**config.mk**
```make
export PLATFORM = asap7
export DESIGN_NAME = nibble_packer
export DESIGN_NICKNAME = d
export VERILOG_FILES = /design/src/rtl/nibble_pkg.sv /design/src/rtl/nibble_packer_byte_fifo.sv /design/src/rtl/nibble_packer.sv
export SDC_FILE = /design/constraint.sdc
export NUM_CORES = 1
export LEC_CHECK = 0
export ABC_CLOCK_PERIOD_IN_PS = 380
export BUFFER_PORTS_ARGS = -buffer_cell BUFx3_ASAP7_75t_R
export CAP_MARGIN = 20
export CORE_AREA = 1 1 10.6 10.8
export CORNER = BC
export CTS_BUF_LIST = BUFx4_ASAP7_75t_R BUFx8_ASAP7_75t_R
export CTS_CLUSTER_SIZE = 28
export DETAILED_ROUTE_END_ITERATION = 8
export DIE_AREA = 0 0 11.6 11.8
export PLACE_DENSITY = 0.83
export SLEW_MARGIN = 40
export SYNTH_ARGS = -nofsm -noshare
export SYNTH_HDL_FRONTEND = slang
export SYNTH_HIERARCHICAL = 1
export SYNTH_MINIMUM_KEEP_SIZE = 0
export SYNTH_SLANG_ARGS = --single-unit
```
**constraint.sdc**
```tcl
# times in ps, capacitances in fF
create_clock -name clk -period 380 [get_ports clk]
set_clock_uncertainty 15 [all_clocks]
set_input_delay 19 -clock clk [delete_from_list [all_inputs] [get_ports clk]]
set_output_delay 19 -clock clk [all_outputs]
set_load 5 [all_outputs]
```
**src/rtl/nibble_pkg.sv**
```systemverilog
// Shared types and the nibble-pair packing helper for the nibble packer.
package nibble_pkg;

  typedef logic [3:0] nibble_t;
  typedef logic [7:0] byte_t;

  localparam nibble_t PAD_NIBBLE = 4'h0;

  // msn_first=1 puts the first nibble of the pair in bits [7:4]
  function automatic byte_t pack_nibbles(nibble_t first, nibble_t second, logic msn_first);
    return msn_first ? {first, second} : {second, first};
  endfunction

endpackage

```
**src/rtl/nibble_packer_byte_fifo.sv**
```systemverilog
// Circular byte FIFO: storage array, wrapping pointers and occupancy count.
module byte_fifo
  import nibble_pkg::*;
#(
  parameter int unsigned DEPTH = 8
) (
  input  logic                     clk,
  input  logic                     rst_n,
  input  logic                     wr,
  input  logic [7:0]               wr_data,
  input  logic                     pop,
  output logic [7:0]               rd_data,
  output logic [$clog2(DEPTH):0]   count
);

  localparam int unsigned AW = $clog2(DEPTH);
  localparam int unsigned CW = AW + 1;

  byte_t          mem [DEPTH];
  logic [AW-1:0]  wr_ptr;
  logic [AW-1:0]  rd_ptr;

  // Contents survive reset; only the pointers and count are cleared
  always_ff @(posedge clk) begin
    if (wr) mem[wr_ptr] <= wr_data;
  end

  always_ff @(posedge clk) begin
    if (!rst_n) begin
      wr_ptr <= '0;
      rd_ptr <= '0;
      count  <= '0;
    end else begin
      if (wr)  wr_ptr <= wr_ptr + AW'(1);
      if (pop) rd_ptr <= rd_ptr + AW'(1);
      if (wr && !pop)      count <= count + CW'(1);
      else if (!wr && pop) count <= count - CW'(1);
    end
  end

  assign rd_data = mem[rd_ptr];

endmodule

```
**src/rtl/nibble_packer.sv**
```systemverilog
// Packs a nibble stream into bytes and buffers them in a byte FIFO.
// Optional NIBBLE_PACKER_STATS_EN adds bytes_packed / pad_count counters.
module nibble_packer
  import nibble_pkg::*;
#(
  parameter int unsigned DEPTH     = 8,
  parameter bit          MSN_FIRST = 1'b1
) (
  input  logic                   clk,
  input  logic                   rst_n,
  input  logic [3:0]             nib_in,
  input  logic                   nib_valid,
  output logic                   nib_ready,
  input  logic                   flush,
  output logic [7:0]             byte_out,
  output logic                   byte_valid,
  input  logic                   byte_ready,
  output logic [$clog2(DEPTH):0] count,
  output logic                   half
`ifdef NIBBLE_PACKER_STATS_EN
  ,
  output logic [15:0]            bytes_packed,
  output logic [7:0]             pad_count
`endif
);

  localparam int unsigned CW = $clog2(DEPTH) + 1;

  nibble_t held;
  logic    full;
  logic    accept;
  logic    complete;
  logic    flush_go;
  logic    wr;
  byte_t   wr_data;
  logic    pop;

  // Ready ignores byte_ready on purpose: no write-through-pop when full
  assign full      = (count == CW'(DEPTH));
  assign nib_ready = !half || !full;
  assign accept    = nib_valid && nib_ready;
  assign complete  = accept && half;
  assign flush_go  = flush && half && !accept && !full;
  assign wr        = complete || flush_go;
  assign wr_data   = complete ? pack_nibbles(held, nib_in, MSN_FIRST)
                              : pack_nibbles(held, PAD_NIBBLE, MSN_FIRST);
  assign byte_valid = (count != '0);
  assign pop        = byte_valid && byte_ready;

  always_ff @(posedge clk) begin
    if (!rst_n) begin
      held <= '0;
      half <= 1'b0;
    end else if (accept) begin
      if (!half) held <= nib_in;
      half <= !half;
    end else if (flush_go) begin
      half <= 1'b0;
    end
  end

  byte_fifo #(.DEPTH(DEPTH)) u_fifo (
    .clk     (clk),
    .rst_n   (rst_n),
    .wr      (wr),
    .wr_data (wr_data),
    .pop     (pop),
    .rd_data (byte_out),
    .count   (count)
  );

`ifdef NIBBLE_PACKER_STATS_EN
  // Saturating counters of all written bytes and of padded bytes
  always_ff @(posedge clk) begin
    if (!rst_n) begin
      bytes_packed <= '0;
      pad_count    <= '0;
    end else begin
      if (wr && bytes_packed != 16'hFFFF) bytes_packed <= bytes_packed + 16'(1);
      if (flush_go && pad_count != 8'hFF) pad_count <= pad_count + 8'(1);
    end
  end
`endif

endmodule

```
==> flow_summary.ini <==
[run]
max_cap_violations = 0

[yosys]
synth_seq_area_share = 0.4208
synth_ff_type = DFFHQNx1
yosysTopAreaCellShare = 0.4208
synth_cells = 434
synth_seq_cells = 82
async_flop_share = 0
postSynthNetCount = 444
synth.avg_cell_area_sq_um = 0.1309
ys_warn_count = 33
yosys.area.top_type = DFFHQNx1
synth_area_leaders = DFFHQNx1, AO21x1, NAND2x1, NOR2x1, OA211x2
syn_area_sq_um = 56.82
yosys.cell_types.count = 32

[die]
die_area_sq_um = 136.9
start_util = 0.6116
io_pins = 24
die_y_um = 11.80
die_w_um = 11.60
rows = 36
coreArea_sq_um = 92.90

[setup_path]
r2r-start = u_fifo/count[1]
worstPathArrival_ps = 264
endpoint_kind = primary output
start_kind = flip-flop
worstPathRequired_ps = 346
worstReg2RegEnd = u_fifo/mem[6][1]
critPathKind = flip-flop to primary output
r2r_cells = 8
path_max_fanout = 41
r2r_slack_ps = 88

[detailed_routing]
wirelength_um = 962
vias = 3635
viasPerCell = 6.744
antenna_left = 0
first_pass_iters = 3
drt_iter0_markers = 114
routedWlPerCell_um = 1.785
drc_errors = 0

[clock_network]
cts.sinks = 82
cts_buffers = 9
cts_tree = built
cts_max_path_buffers = 2
htreeDepth = 3
clk_pin_slew_worst_paths_ps = 19
clock_latency_ps = 48
cts_root_buf = BUFx4
cts_resized = 0
cts_setup_buffers = 0

[power]
p_per_area_nw_per_um2 = 19510
switchingPower_mw = 0.4001
p_clk_frac = 0.166
ir_drop_uv = 6548
intPower_mw = 0.7805
combPwrFrac = 0.422
switching_share = 0.3389
leakage_nw = 40.48
seqPwrFrac = 0.412

[placement]
hpwl_um = 654.5
gp_congestion = 0.5281
io_buffers = 23

[layout]
area_delta_synth_final_pct = 6.493
num_antenna_cells = 0
drive_above_1_share = 0.3362
final_nets = 473
post-route-util = 0.6513

[global_routing]
grt_max_degree = 42
grt_pass1_wl_um = 1576
grt_usage = 0.08875
grt.overflow.total = 0
grt_pass1_vias = 3428

[hold_path]
min_from = byte_ready
hold_depth = 4
min_path_type = primary input to flip-flop
whs_endpoint = u_fifo/rd_ptr[0]

[sta]
tightest_slew_ps = 113.9
timing.fmax_mhz = 3352
post-route-min-period_ps = 298.3
maxSlewViolCount = 0
rsz0062_at_grt = no
setup_viol = 0
slew_headroom = 0.6441
fin_crit_sh = 0.7850
hold_viol_final = 0
setup_tns_ps = 0

[run_status]
status = finished, final reports clean
-- registers in the layout, indices dropped and copies added (netlist names), named ones only --
name and count:
u_fifo/rd_ptr 3, held 4, u_fifo/mem 64, u_fifo/count 4, u_fifo/wr_ptr 3, half 1
-- cells in the final DEF (no fill, tap or decap), drive strengths merged, types with 5 or more instances in the layout --
cell type | Yosys | final
DFFHQN | 82 | 82
AO21 | 59 | 59
BUF | 28 | 57
NAND2 | 49 | 49
INV | 44 | 48
NOR2 | 42 | 42
OA211 | 30 | 30
OA21 | 27 | 27
AND4 | 13 | 13
OR3 | 13 | 13
AND2 | 11 | 11
OR2 | 10 | 10
OAI21 | 9 | 9
AND3 | 5 | 5
-- stage by stage --
stage          worst slack (ps)  hold WS [ps]  cells  power [mW]  cell area [sq um]
3_5_place_dp              89.03         26.58    504      0.9906              57.52
4_1_cts                   85.80        0.7744    539       1.181              60.51
3_3_place_gp              95.48         26.30    504      0.9870              57.52
6_report                  81.70         1.207    539       1.181              60.51
5_1_grt                   74.11       0.07494    539       1.211              60.51
2_1_floorplan             82.00         14.60    434      0.9167              56.82
-- logic make-up (layout without fill, tap and decap cells) --
group           Yosys count  after routing  share of synthesized area
simple gates            147            147                     0.2358
compound gates          127            127                     0.2250
flops                    82             82                     0.4208
buf+inv                  72            105                     0.1006
xor+xnor                  5              5                    0.01411
fa+ha+maj                 1              1                   0.003593
-- Yosys cell counts (all sizes together) (2+ instances only) --
cell type  count
OR4            2
DFFHQN        82
XNOR2          4
INV           44
AND2          11
OA211         30
OR2           10
OAI21          9
AO21          59
BUF           28
AND3           5
NAND2         49
AND4          13
NOR2          42
OR3           13
OA21          27
OR5            2
-- layout make-up --
class	instances	area [sq um]
fill	470	32.40
inverter	44	2.041
clock buffer	11	1.196
tap	72	2.100
sequential	82	23.91
clock inverter	4	0.3353
timing repair buffer	46	3.732
multi-input combinational	280	27.19
-- timing repair --
item                                   CTS  global route
setup endpoints to repair                0             0
endpoints found under the hold margin   46             0
hold buffers                            20             0
-- worst max path at each step --
stage | cells past startpoint | slack, ps | from | endpoint
2_1_floorplan | 12 | 82 | u_fifo/count[1] | u_fifo/count[2]
3_3_place_gp | 8 | 95 | u_fifo/count[1] | u_fifo/mem[0][5]
3_5_place_dp | 8 | 89 | u_fifo/count[1] | u_fifo/mem[5][6]
4_1_cts | 6 | 86 | flip-flop | byte_out[0]
5_1_grt | 6 | 74 | flip-flop | byte_out[0]
6_report | 6 | 82 | flip-flop | byte_out[0]
-- power groups by stage --
stage,Clock [mW],Combinational (mW),Sequential (mW)
2_1_floorplan,0,0.421,0.495
3_3_place_gp,0,0.487,0.500
3_5_place_dp,0,0.490,0.500
4_1_cts,0.195,0.498,0.487
5_1_grt,0.204,0.518,0.490
6_report,0.196,0.498,0.487
-- worst max-delay path, cell delays in order, from the launching register on --
cell	delay, ps
DFFHQNx1	38
BUFx3	38
INVx1	34
OA211x2	40
AO21x1	18
OA21x2	18
BUFx3	17
-- per-layer routing --
metal  track usage  routed length, um  up-vias
M7               0                  0        -
M4         0.02239                 79       28
M5         0.02850                 24        0
M6               0                  0        0
M3          0.1823                477      197
M2          0.2001                381     1910
M1               -                  -     1500
No activity file was read; power rests on OpenSTA's default activity.
